$ cat config.mk
export PLATFORM = ihp-sg13g2
export DESIGN_NAME = acc_core_mc
export DESIGN_NICKNAME = d
export VERILOG_FILES = /design/src/rtl/acc_core_mc.sv
export SDC_FILE = /design/constraint.sdc
export NUM_CORES = 1
export LEC_CHECK = 0
export BUFFER_PORTS_ARGS = -buffer_cell sg13g2_buf_2
export CAP_MARGIN = 20
export CORE_MARGIN = 20
export CORE_UTILIZATION = 50
export CTS_CLUSTER_SIZE = 7
export DETAILED_ROUTE_END_ITERATION = 8
export GPL_ROUTABILITY_DRIVEN = 0
export MAX_ROUTING_LAYER = Metal4
export PLACE_DENSITY = 0.7
export SYNTH_ARGS = -nofsm -noshare
export SYNTH_HDL_FRONTEND = slang
export SYNTH_SLANG_ARGS = --single-unit
$ cat constraint.sdc
create_clock -name clk -period 3.8 [get_ports clk]
set_clock_uncertainty 0.2 [all_clocks]
set_input_delay 1.14 -clock clk [delete_from_list [all_inputs] [get_ports clk]]
set_output_delay 1.14 -clock clk [all_outputs]
set_load 0.02 [all_outputs]
$ cat src/rtl/acc_core_mc.sv
// rtl/acc_core_mc.sv - multi-cycle accumulator core, 9-bit instructions, req/ack data memory
// Optional retired-instruction counter: define ACC_CORE_PERF_CNT_EN to add the perf_instr port.
module acc_core_mc #(
    parameter int DW   = 8,
    parameter int PW   = 12,
    parameter int NREG = 16,
    parameter int LUTW = 5
) (
    input  logic            clk,
    input  logic            reset_n,
    input  logic            start,
    output logic [PW-1:0]   imem_addr,
    input  logic [8:0]      imem_data,
    output logic [LUTW-1:0] lut_idx,
    input  logic [PW-1:0]   lut_target,
    output logic            dmem_req,
    output logic            dmem_we,
    output logic [DW-1:0]   dmem_addr,
    output logic [DW-1:0]   dmem_wdata,
    input  logic [DW-1:0]   dmem_rdata,
    input  logic            dmem_ack,
    output logic [PW-1:0]   pc,
    output logic            done
`ifdef ACC_CORE_PERF_CNT_EN
    ,
    output logic [31:0]     perf_instr
`endif
);

    typedef enum logic [2:0] {IDLE, FETCH, EXEC, MEM, HALT} state_t;

    localparam logic [3:0] OP_ADD  = 4'h1, OP_SUB  = 4'h2, OP_AND = 4'h3, OP_OR   = 4'h4;
    localparam logic [3:0] OP_XOR  = 4'h5, OP_SHL  = 4'h6, OP_LI  = 4'h7, OP_MOVF = 4'h8;
    localparam logic [3:0] OP_MOVT = 4'h9, OP_LD   = 4'hA, OP_ST  = 4'hB, OP_CMP  = 4'hC;
    localparam logic [3:0] OP_BRF  = 4'hD, OP_JMP  = 4'hE, OP_HALT = 4'hF;

    state_t          state;
    logic [8:0]      instr;
    logic [DW-1:0]   regs [NREG];
    logic            flag;

    logic [3:0]      op;
    logic [3:0]      rn_idx;
    logic            rn_ok;
    logic [DW-1:0]   imm;
    logic [DW-1:0]   r0;
    logic [DW-1:0]   rn_val;
    logic [DW:0]     sum;
    logic [DW:0]     diff;
    logic [PW-1:0]   pc_inc;

    assign op     = instr[8:5];
    assign rn_idx = instr[4:1];
    assign rn_ok  = int'(rn_idx) < NREG;
    assign imm    = DW'(instr[4:0]);
    assign r0     = regs[0];
    assign sum    = {1'b0, r0} + {1'b0, rn_val};
    assign diff   = {1'b0, r0} - {1'b0, rn_val};
    assign pc_inc = pc + PW'(1);

    always_comb begin
        rn_val = '0;
        if (rn_ok)
            rn_val = regs[rn_idx];
    end

    assign imem_addr  = pc;
    assign lut_idx    = instr[LUTW-1:0];
    assign dmem_addr  = rn_val;
    assign dmem_wdata = r0;

    always_ff @(posedge clk or negedge reset_n) begin
        if (!reset_n) begin
            state    <= IDLE;
            pc       <= '0;
            instr    <= '0;
            flag     <= 1'b0;
            done     <= 1'b0;
            dmem_req <= 1'b0;
            dmem_we  <= 1'b0;
            for (int i = 0; i < NREG; i++)
                regs[i] <= '0;
        end else begin
            case (state)
                IDLE: if (start) begin
                    pc    <= '0;
                    state <= FETCH;
                end
                FETCH: begin
                    instr <= imem_data;
                    state <= EXEC;
                end
                EXEC: begin
                    state <= FETCH;
                    pc    <= pc_inc;
                    case (op)
                        OP_ADD:  begin regs[0] <= sum[DW-1:0];  flag <= sum[DW];  end
                        OP_SUB:  begin regs[0] <= diff[DW-1:0]; flag <= diff[DW]; end
                        OP_AND:  regs[0] <= r0 & rn_val;
                        OP_OR:   regs[0] <= r0 | rn_val;
                        OP_XOR:  regs[0] <= r0 ^ rn_val;
                        OP_SHL:  begin regs[0] <= {r0[DW-2:0], 1'b0}; flag <= r0[DW-1]; end
                        OP_LI:   regs[0] <= imm;
                        OP_MOVF: if (rn_ok) regs[rn_idx] <= r0;
                        OP_MOVT: regs[0] <= rn_val;
                        OP_LD, OP_ST: begin
                            // pc advances only once the memory acknowledges
                            pc       <= pc;
                            state    <= MEM;
                            dmem_req <= 1'b1;
                            dmem_we  <= (op == OP_ST);
                        end
                        OP_CMP:  flag <= (r0 == rn_val);
                        OP_BRF:  pc <= flag ? lut_target : pc_inc;
                        OP_JMP:  pc <= lut_target;
                        OP_HALT: begin
                            pc    <= pc;
                            state <= HALT;
                            done  <= 1'b1;
                        end
                        default: ;
                    endcase
                end
                MEM: if (dmem_ack) begin
                    if (!dmem_we)
                        regs[0] <= dmem_rdata;
                    dmem_req <= 1'b0;
                    dmem_we  <= 1'b0;
                    pc       <= pc_inc;
                    state    <= FETCH;
                end
                HALT: if (start) begin
                    pc    <= '0;
                    done  <= 1'b0;
                    state <= FETCH;
                end
                default: state <= IDLE;
            endcase
        end
    end

`ifdef ACC_CORE_PERF_CNT_EN
    logic retire;
    logic restart;

    assign retire  = (state == EXEC && op != OP_LD && op != OP_ST) || (state == MEM && dmem_ack);
    assign restart = start && (state == IDLE || state == HALT);

    always_ff @(posedge clk or negedge reset_n) begin
        if (!reset_n)
            perf_instr <= '0;
        else if (restart)
            perf_instr <= '0;
        else if (retire && perf_instr != '1)
            perf_instr <= perf_instr + 32'd1;
    end
`endif

endmodule

==> results of run 1 <==
cells in the mapped netlist (2+ instances only):
cell type	n
a21o_1	10
a21oi_1	38
a221oi_1	10
a22oi_1	25
and2_1	11
and3_1	2
buf_1	93
buf_2	15
buf_4	4
buf_8	4
dfrbpq_1	156
inv_1	29
mux2_1	77
mux4_1	35
nand2_1	129
nand2b_1	14
nand3_1	28
nand3b_1	3
nand4_1	3
nor2_1	47
nor2_2	2
nor2b_1	12
nor3_1	27
nor4_1	8
nor4_2	4
o21ai_1	145
or2_1	6
or3_1	6
xnor2_1	12
xor2_1	4
per-layer routing:
| metal | GRT usage | part of all wire | vias up | routed length, µm |
|---|---|---|---|---|
| Metal5 | - | 0 | - | 0 |
| Metal4 | 0.001891 | 0.031 | 0 | 1044 |
| Metal3 | 0.1548 | 0.46 | 181 | 15820 |
| Metal2 | 0.2214 | 0.51 | 3540 | 17240 |
| Metal1 | - | - | 3770 | - |
worst max-delay path by stage:
| stage | start | to | slack [ps] | cells past startpoint |
|---|---|---|---|---|
| detailed placement | instr[2] | dmem_addr[0] | 870 | 8 |
| floorplan | instr[1] | dmem_addr[7] | 1240 | 7 |
| global route | instr[2] | dmem_addr[0] | 280 | 8 |
| global placement | instr[2] | dmem_addr[0] | 910 | 8 |
| CTS | instr[2] | dmem_addr[0] | 470 | 8 |
| finish | instr[2] | dmem_addr[0] | 450 | 8 |
flip-flops by register name (all words and copies together), names as in the netlist:
register / count
dmem_req: 1
dmem_wdata: 8
dmem_we: 1
done: 1
flag: 1
imem_addr: 12
instr: 9
regs: 120
state: 3
critical path: stages, from the launching register on:
cell	delay [ps]
dfrbpq_1	290
buf_1	240
mux2_1	210
o21ai_1	160
nor2_2	70
o21ai_1	190
and2_1	220
inv_1	130
buf_2	130
cells by family after synthesis:
group	synth area share
simple gates	0.1550
compound gates	0.1332
mux	0.1651
flops	0.4621
xor+xnor	0.01404
buf+inv	0.07054
cell type report:
class	instances	area share
Sequential cell	156	0.4116
Clock inverter	4	0.001173
Inverter	29	0.008501
Multi-Input combinational cell	660	0.4164
Clock buffer	49	0.08100
Timing Repair Buffer	188	0.08140
report_power, final:
| group | switching (W) | internal, W |
|---|---|---|
| Sequential | 0.000212 | 0.00276 |
| Combinational | 0.00147 | 0.00114 |
| Clock | 0.000561 | 0.00125 |
| Total | 0.00224 | 0.00515 |
metrics by stage:
step	utilization	instances	area, µm²
floorplan	-	962	16540
global placement	0.5287	1033	17040
detailed placement	0.5287	1033	17040
CTS	0.5760	1086	18570
global route	0.5760	1086	18570
finish	0.5760	1086	18570
==> out/results.ini, run 1 <==
[clock_tree]
cts_buffer_depth=3
cts.clk_slew.worst_paths_ps=20
cts_setup_buffers=0
ctsResizeCount=0
cts_hold_buffers=0
clk_latency_ps=370
cts_buffers=49
clock-sinks=156
cts_tree=built
root_buffer=buf_8
h-tree-depth=5

[timing]
whs_ps=81.40
fin_ws_ps=449.0
drv_fanout=1
fin_crit_ps=3351
drv_slew=0
max_freq_ghz=0.2984
slew_headroom=0.7048
rsz0062_at_grt=false
fin_crit_sh=0.8818
fin_setup_tns_ps=0
finalHoldViolCount=0
setup_viol=0
worst_pin_slew_ps=740.2

[synth]
yosysTopAreaCell=dfrbpq_1
yosysUniqueCellTypes=33
ys_seq_elements=156
yosysSeqAreaShare=0.4621
synth_nets=995
yosysWarningCount=1
postSynthCellCount=962
syn_area_um2=16540
synth_top_area_share=0.4621
synthFlopType=dfrbpq_1
postSynthAreaPerCell_um2=17.19
synth_area_leaders=dfrbpq_1 (46%), mux2_1 (8.4%), mux4_1 (8.1%), o21ai_1 (8.0%), nand2_1 (5.7%)

[pwr]
power_leakage_nw=971.4
total_power_w=0.007396
ir_drop_mv=7.564
pwr_density_cell_nw_per_um2=398.3

[global_routing]
overflow=0
antenna_found_initial=0
grt_pass1_wl_um=52820
grt_max_degree=17
grt_pass1_vias=7781
grtUsageTotal=0.1285

[final_layout]
syn_to_final_growth_pct=12.26
diodes=0
regArea_um2=7642
nets=1117
final_common_cell=dfrbpq_1
multi_input_area_um2=7731
fill_cells=1692
drive_gt1_frac=0.1262
final_cell_mix=dfrbpq_1 (156), o21ai_1 (145), nand2_1 (129), buf_1 (107), buf_2 (81)

[route]
final_antenna_net_count=0
dr.pass1.iters=4
dr_total_vias=7491
avgRoutedWirePerCell_um=31.40
initialDrtViolationCount=374
wirelength_um=34100
drc=0
viasPerCell=6.898

[placed_design]
place_ws_ps=870.2
port_buffers=80
hpwl_um=26140

[floorplan]
fp.dieW_um=221.9
num_io_pins=81
die-height_um=221.9
taps=0
floorplan.initialDensity=0.5131
fp.dieArea_um2=49230
core-area_um2=32230
rows=47

[setup_path]
reg2reg_from=instr[2]
r2r_slack_ps=900
critical_path_class=reg -> out
r2r_end=flag
worstRegToRegCells=14
cp-start-kind=flip-flop
path_max_fanout=7
cp.arrival_ps=2010
critPathRequiredTime_ps=2460
end_kind=output port

[hold_path]
whs_endpoint=regs[85]
hp-class=reg -> reg
hp-start=regs[85]
min_path_cells=2

[job]
max-cap-violations=0

[status]
violations=fanout limit
status=finished, violations left

No activity file was read; power rests on OpenSTA's default activity.
==> run 2, diff against run 1 <==
--- a/config.mk
+++ b/config.mk
@@ -14,6 +14,7 @@
 export GPL_ROUTABILITY_DRIVEN = 0
 export MAX_ROUTING_LAYER = Metal4
 export PLACE_DENSITY = 0.7
+export REMOVE_ABC_BUFFERS = 1
 export SYNTH_ARGS = -nofsm -noshare
 export SYNTH_HDL_FRONTEND = slang
 export SYNTH_SLANG_ARGS = --single-unit
==> run 2 against run 1 <==
  * The run still ends with fanout limit unresolved
  * Register-to-register slack worse by 120 ps
  * Sequential power hardly changed
  * Core utilization grew 0.056 points
  * Cell area about the same
  * Clock-buffer cell count unchanged
  * Critical path depth down 2
  * Clock power is essentially flat
  * Routed wire length rose by 0.53%
  * Worst hold slack better by 0.99 ps
  * Highest routed layer unchanged
  * Via count shrank 0.97%
==> out/results.ini, run 2 (same netlist as run 1, synthesis figures left out) <==
[status]
status=finished, violations left  ; unchanged
violations=fanout limit  ; unchanged

[global_routing]
grt_pass1_wl_um=52780  ; was 52820 µm
busiest_layer=Metal2  ; unchanged
antenna_found_initial=0  ; unchanged
overflow=0  ; unchanged
grtUsageTotal=0.1285  ; unchanged
metal2_usage=0.2225  ; was 0.2214
grtUsagemetal4=0.0008104  ; was 0.001891
grt_max_degree=17  ; unchanged
grt.metal3_usage=0.1548  ; unchanged
grt_pass1_vias=7829  ; was 7781

[route]
viasPerCell=6.818  ; was 6.898
drc=0  ; unchanged
dr.pass1.iters=5  ; was 4
wirelength_um=34280  ; was 34100 µm
final_antenna_net_count=0  ; unchanged
dr_total_vias=7418  ; was 7491
initialDrtViolationCount=395  ; was 374
avgRoutedWirePerCell_um=31.51  ; was 31.40 µm

[final_layout]
syn_to_final_growth_pct=12.37  ; was 12.26%
largest-register=regs  ; unchanged
diodes=0  ; unchanged
nets=1119  ; was 1117
fill_cells=1681  ; was 1692
largest_reg_flops=120  ; unchanged
drive_gt1_frac=0.1278  ; was 0.1262
final_common_cell=dfrbpq_1  ; unchanged
final_cell_mix=dfrbpq_1 (156), o21ai_1 (145), nand2_1 (129), buf_1 (107), buf_2 (83)  ; was dfrbpq_1 (156), o21ai_1 (145), nand2_1 (129), buf_1 (107), buf_2 (81)

[setup_path]
critical_path_class=reg -> out  ; unchanged
cp-start-kind=flip-flop  ; unchanged
r2r_end=dmem_wdata[7]  ; was flag
cp.arrival_ps=2110  ; was 2010 ps
reg2reg_from=instr[2]  ; unchanged
crit_buf_inv=4  ; was 3
end_kind=output port  ; unchanged
cpPeakStageDelay_ps=330  ; was 290 ps
path_max_fanout=8  ; was 7
cp.depth=6  ; was 8
worstPathCellList=buf_1 -> buf_1 -> buf_1 -> mux4_1 -> mux4_1 -> buf_2  ; was buf_1 -> mux2_1 -> o21ai_1 -> nor2_2 -> o21ai_1 -> and2_1 -> inv_1 -> buf_2
crit_path_start=instr[2]  ; unchanged
crit_path_frequent_cell=buf_1  ; was o21ai_1
worstRegToRegCells=14  ; unchanged
r2r_slack_ps=780  ; was 900 ps
cpLargestDelayFamily=buffers and inverters  ; unchanged
slowest_stage=mux4_1  ; was dfrbpq_1
cp-endpoint=dmem_addr[7]  ; was dmem_addr[0]
critPathRequiredTime_ps=2460  ; about the same

[floorplan]
taps=0  ; unchanged
die-height_um=221.9  ; unchanged
core-area_um2=32230  ; unchanged
fp.dieArea_um2=49230  ; unchanged
floorplan.initialDensity=0.5131  ; unchanged
fp.dieW_um=221.9  ; unchanged
num_io_pins=81  ; unchanged
rows=47  ; unchanged

[timing]
worst_pin_slew_ps=578.2  ; was 740.2 ps
setup_viol=0  ; unchanged
fin_setup_tns_ps=0  ; unchanged
drv_slew=0  ; unchanged
fin_crit_sh=0.9085  ; was 0.8818
finalHoldViolCount=0  ; unchanged
rsz0062_at_grt=false  ; unchanged
fin_crit_ps=3452  ; was 3351 ps
drv_fanout=1  ; unchanged
slew_headroom=0.7694  ; was 0.7048
max_freq_ghz=0.2897  ; was 0.2984 GHz

[clock_tree]
cts_buffer_depth=3  ; unchanged
cts_hold_buffers=0  ; unchanged
root_buffer=buf_8  ; unchanged
h-tree-depth=5  ; unchanged
clock-sinks=156  ; unchanged
clk_latency_ps=380  ; was 370 ps
cts_buffers=49  ; unchanged
cts_tree=built  ; unchanged
ctsResizeCount=0  ; unchanged
cts_setup_buffers=0  ; unchanged
cts.clk_slew.worst_paths_ps=20  ; about the same

[placed_design]
port_buffers=80  ; unchanged
hpwl_um=26250  ; was 26140 µm

[hold_path]
hp-start=regs[1]  ; was regs[85]
hp-class=reg -> reg  ; unchanged

[pwr]
power_leakage_nw=971.8  ; was 971.4 nW
pwr_density_cell_nw_per_um2=399.6  ; was 398.3 nW/µm²
ir_drop_mv=6.472  ; was 7.564 mV
total_power_w=0.007428  ; was 0.007396 W

[job]
max-cap-violations=0  ; unchanged

-- run 2: cell types whose count changed in the layout (fill, tap and decap cells not counted) --
cell and delta:
buf_2 +2
-- run 2: how the worst min path moves through the flow --
stage                     depth (start not counted)        to  slack, ps
after global routing                              2  regs[13]         90
after CTS                                         2  regs[13]         80
after detailed placement                          2  regs[13]         80
after floorplan                                   2  regs[19]         60
final                                             2   regs[1]         80
after global placement                            2  regs[18]         70
-- run 2: worst register-to-register path, stage by stage (launching register included) --
cell	delay, ps
dfrbpq_1	290
buf_1	230
buf_1	300
buf_1	260
mux4_1	200
mux4_1	240
buf_1	180
nand2b_1	130
nand2b_1	80
a22oi_1	160
o21ai_1	120
a221oi_1	230
o21ai_1	100
a21o_1	120
a22oi_1	60
-- run 2: metrics by stage --
step,setup slack (ps),hold WS [ps],instances,util,cell area [µm²]
floorplan,632.8,62.18,845,-,15530
global placement,797.6,71.40,1035,0.5293,17060
detailed placement,735.9,76.00,1035,0.5293,17060
CTS,320.0,82.99,1088,0.5766,18590
global route,217.7,94.60,1088,0.5766,18590
finish,347.6,82.38,1088,0.5766,18590
-- run 2: layer usage --
layer / up-vias / share of wire / wire (µm)
Metal3: 145 / 0.47 / 15950
Metal1: 3761 / - / -
Metal5: - / 0 / 0
Metal4: 0 / 0.031 / 1063
Metal2: 3512 / 0.50 / 17270
-- run 2: power breakdown --
part           internal, W  total, W  switching [W]
logic              0.00115   0.00264        0.00149
clock network      0.00125   0.00182       0.000571
registers          0.00276   0.00297       0.000204
total              0.00516   0.00743        0.00227
-- run 2: area by class of cell --
type	instances	area (µm²)	area share
inverter	29	157.9	0.008493
timing repair buffer	190	1530	0.08229
sequential	156	7642	0.4112
multi-input combinational	660	7731	0.4160
clock inverter	4	21.77	0.001171
clock buffer	49	1504	0.08093
==> run 3, diff against run 2 <==
==> constraint.sdc (replaced) <==
create_clock -name clk -period 3.8 [get_ports clk]
set_clock_uncertainty 0.2 [all_clocks]
set_input_delay 1.14 -clock clk [delete_from_list [all_inputs] [get_ports clk]]
set_output_delay 1.14 -clock clk [all_outputs]
set_load 0.01 [all_outputs]
==> run 3 against run 2 <==
  * First-iteration DRC count grew 18%
  * Flip-flop and latch count unchanged
  * Combinational power down 2%
  * Clock power about the same
  * Setup slack improved by 42 ps
  * Total power fell by 0.51%
  * Critical path depth unchanged
  * The run still ends with fanout limit unresolved
  * Final cell count is 0.18% higher
  * Core utilization about the same
  * Worst hold slack got worse by 2.1 ps
  * Critical path type unchanged
==> out/results.ini, run 3 (same netlist as run 1, synthesis figures left out) <==
[timing]
drv_fanout=1  ; unchanged
whs_ps=80.27  ; was 82.38 ps
slew_headroom=0.7356  ; was 0.7694
fin_crit_ps=3410  ; was 3452 ps
max_freq_ghz=0.2932  ; was 0.2897 GHz
rsz0062_at_grt=false  ; unchanged
setup_viol=0  ; unchanged
worst_pin_slew_ps=663.1  ; was 578.2 ps
drv_slew=0  ; unchanged
finalHoldViolCount=0  ; unchanged
fin_setup_tns_ps=0  ; unchanged
fin_crit_sh=0.8975  ; was 0.9085

[global_routing]
antenna_found_initial=0  ; unchanged
grt_max_degree=17  ; unchanged
grtUsageTotal=0.1276  ; was 0.1285
grt_pass1_vias=7673  ; was 7829
grt_pass1_wl_um=52750  ; was 52780 µm
overflow=0  ; unchanged

[pwr]
seqPwrFrac=0.403  ; was 0.399
netSwitchingFraction=0.3018  ; was 0.3052
power.share.clock=0.247  ; was 0.245
intPower_w=0.005158  ; was 0.005159 W
p_sw_w=0.002231  ; was 0.002267 W
ir_drop_mv=10.72  ; was 6.472 mV
power_leakage_nw=976.6  ; was 971.8 nW
pwr-share-comb=0.350  ; was 0.355
pwr_density_cell_nw_per_um2=397.4  ; was 399.6 nW/µm²

[setup_path]
critical_path_class=reg -> out  ; unchanged
critPathRequiredTime_ps=2460  ; about the same
r2r_end=dmem_wdata[7]  ; unchanged
r2r_slack_ps=840  ; was 780 ps
worstRegToRegCells=14  ; unchanged
cp.arrival_ps=2070  ; was 2110 ps
path_max_fanout=8  ; unchanged
cp-start-kind=flip-flop  ; unchanged
reg2reg_from=instr[2]  ; unchanged
end_kind=output port  ; unchanged

[clock_tree]
cts_hold_buffers=0  ; unchanged
clock-sinks=156  ; unchanged
ctsResizeCount=0  ; unchanged
cts_buffer_depth=3  ; unchanged
root_buffer=buf_8  ; unchanged
cts_setup_buffers=0  ; unchanged
clk_latency_ps=380  ; about the same
cts_buffers=49  ; unchanged
cts_tree=built  ; unchanged
h-tree-depth=5  ; unchanged
cts.clk_slew.worst_paths_ps=30  ; was 20 ps

[floorplan]
taps=0  ; unchanged
fp.dieArea_um2=49230  ; unchanged
num_io_pins=81  ; unchanged
die-height_um=221.9  ; unchanged
rows=47  ; unchanged
core-area_um2=32230  ; unchanged
fp.dieW_um=221.9  ; unchanged
floorplan.initialDensity=0.5131  ; unchanged

[final_layout]
largest_reg_flops=120  ; unchanged
drive_gt1_frac=0.1257  ; was 0.1278
final_cell_mix=dfrbpq_1 (156), o21ai_1 (145), nand2_1 (129), buf_1 (111), buf_2 (81)  ; was dfrbpq_1 (156), o21ai_1 (145), nand2_1 (129), buf_1 (107), buf_2 (83)
largest-register=regs  ; unchanged
fill_cells=1671  ; was 1681
final_common_cell=dfrbpq_1  ; unchanged
diodes=0  ; unchanged
syn_to_final_growth_pct=12.44  ; was 12.37%
nets=1121  ; was 1119

[route]
drc=0  ; unchanged
wirelength_um=34210  ; was 34280 µm
final_antenna_net_count=0  ; unchanged
initialDrtViolationCount=468  ; was 395
dr.pass1.iters=5  ; unchanged
avgRoutedWirePerCell_um=31.39  ; was 31.51 µm
viasPerCell=6.931  ; was 6.818
dr_total_vias=7555  ; was 7418

[placed_design]
port_buffers=80  ; unchanged
hpwl_um=26220  ; was 26250 µm

[status]
violations=fanout limit  ; unchanged
status=finished, violations left  ; unchanged

[hold_path]
whs_endpoint=regs[1]  ; unchanged
hp-class=reg -> reg  ; unchanged
hp-start=regs[1]  ; unchanged
min_path_cells=2  ; unchanged

[job]
max-cap-violations=0  ; unchanged

-- run 3: cell type report --
| class | instances | area (µm²) | share of cell area |
|---|---|---|---|
| inverters | 29 | 157.9 | 0.008488 |
| clock buffers | 49 | 1504 | 0.08088 |
| repair buffers | 192 | 1540 | 0.08283 |
| clock inverters | 4 | 21.77 | 0.001171 |
| multi-input cells | 660 | 7731 | 0.4157 |
| flip-flops and latches | 156 | 7642 | 0.4109 |
-- run 3: layer usage --
layer   part of all wire  routed length, µm  track usage  vias up
Metal1                 -                  -            -     3774
Metal2              0.51              17500       0.2204     3596
Metal3              0.46              15860       0.1540      185
Metal4             0.025                849     0.001171        0
Metal5                 0                  0            -        -
-- run 3: power groups by stage --
stage               combinational [W]  clock [W]  sequential (W)
CTS                           0.00255    0.00183         0.00298
global route                  0.00280    0.00191         0.00301
finish                        0.00259    0.00183         0.00297
detailed placement            0.00255          0         0.00299
global placement              0.00251          0         0.00299
floorplan                     0.00162          0         0.00314
-- run 3: worst max-delay path by stage --
stage / from / end / slack (ps) / cells past startpoint
after floorplan: instr[2] / dmem_addr[0] / 690 / 6
after global placement: instr[2] / dmem_addr[7] / 820 / 6
after detailed placement: instr[2] / dmem_addr[7] / 760 / 6
after CTS: instr[2] / dmem_addr[7] / 360 / 6
after global routing: instr[2] / dmem_addr[7] / 240 / 6
final: instr[2] / dmem_addr[7] / 390 / 6
-- run 3: critical path: stages (launching register included) --
cell and delay (ps):
dfrbpq_1 300, buf_1 230, buf_1 280, buf_1 240, mux4_1 180, mux4_1 330
buf_2 140
-- run 3: stage by stage --
step | power (W) | worst slack, ps | std cells | utilization | instance area, µm²
floorplan | 0.004756 | 692.7 | 845 | - | 15530
global placement | 0.005501 | 823.3 | 1037 | 0.5296 | 17070
detailed placement | 0.005538 | 760.4 | 1037 | 0.5296 | 17070
CTS | 0.007359 | 363.7 | 1090 | 0.5769 | 18600
global route | 0.007721 | 235.9 | 1090 | 0.5769 | 18600
finish | 0.007390 | 389.7 | 1090 | 0.5769 | 18600
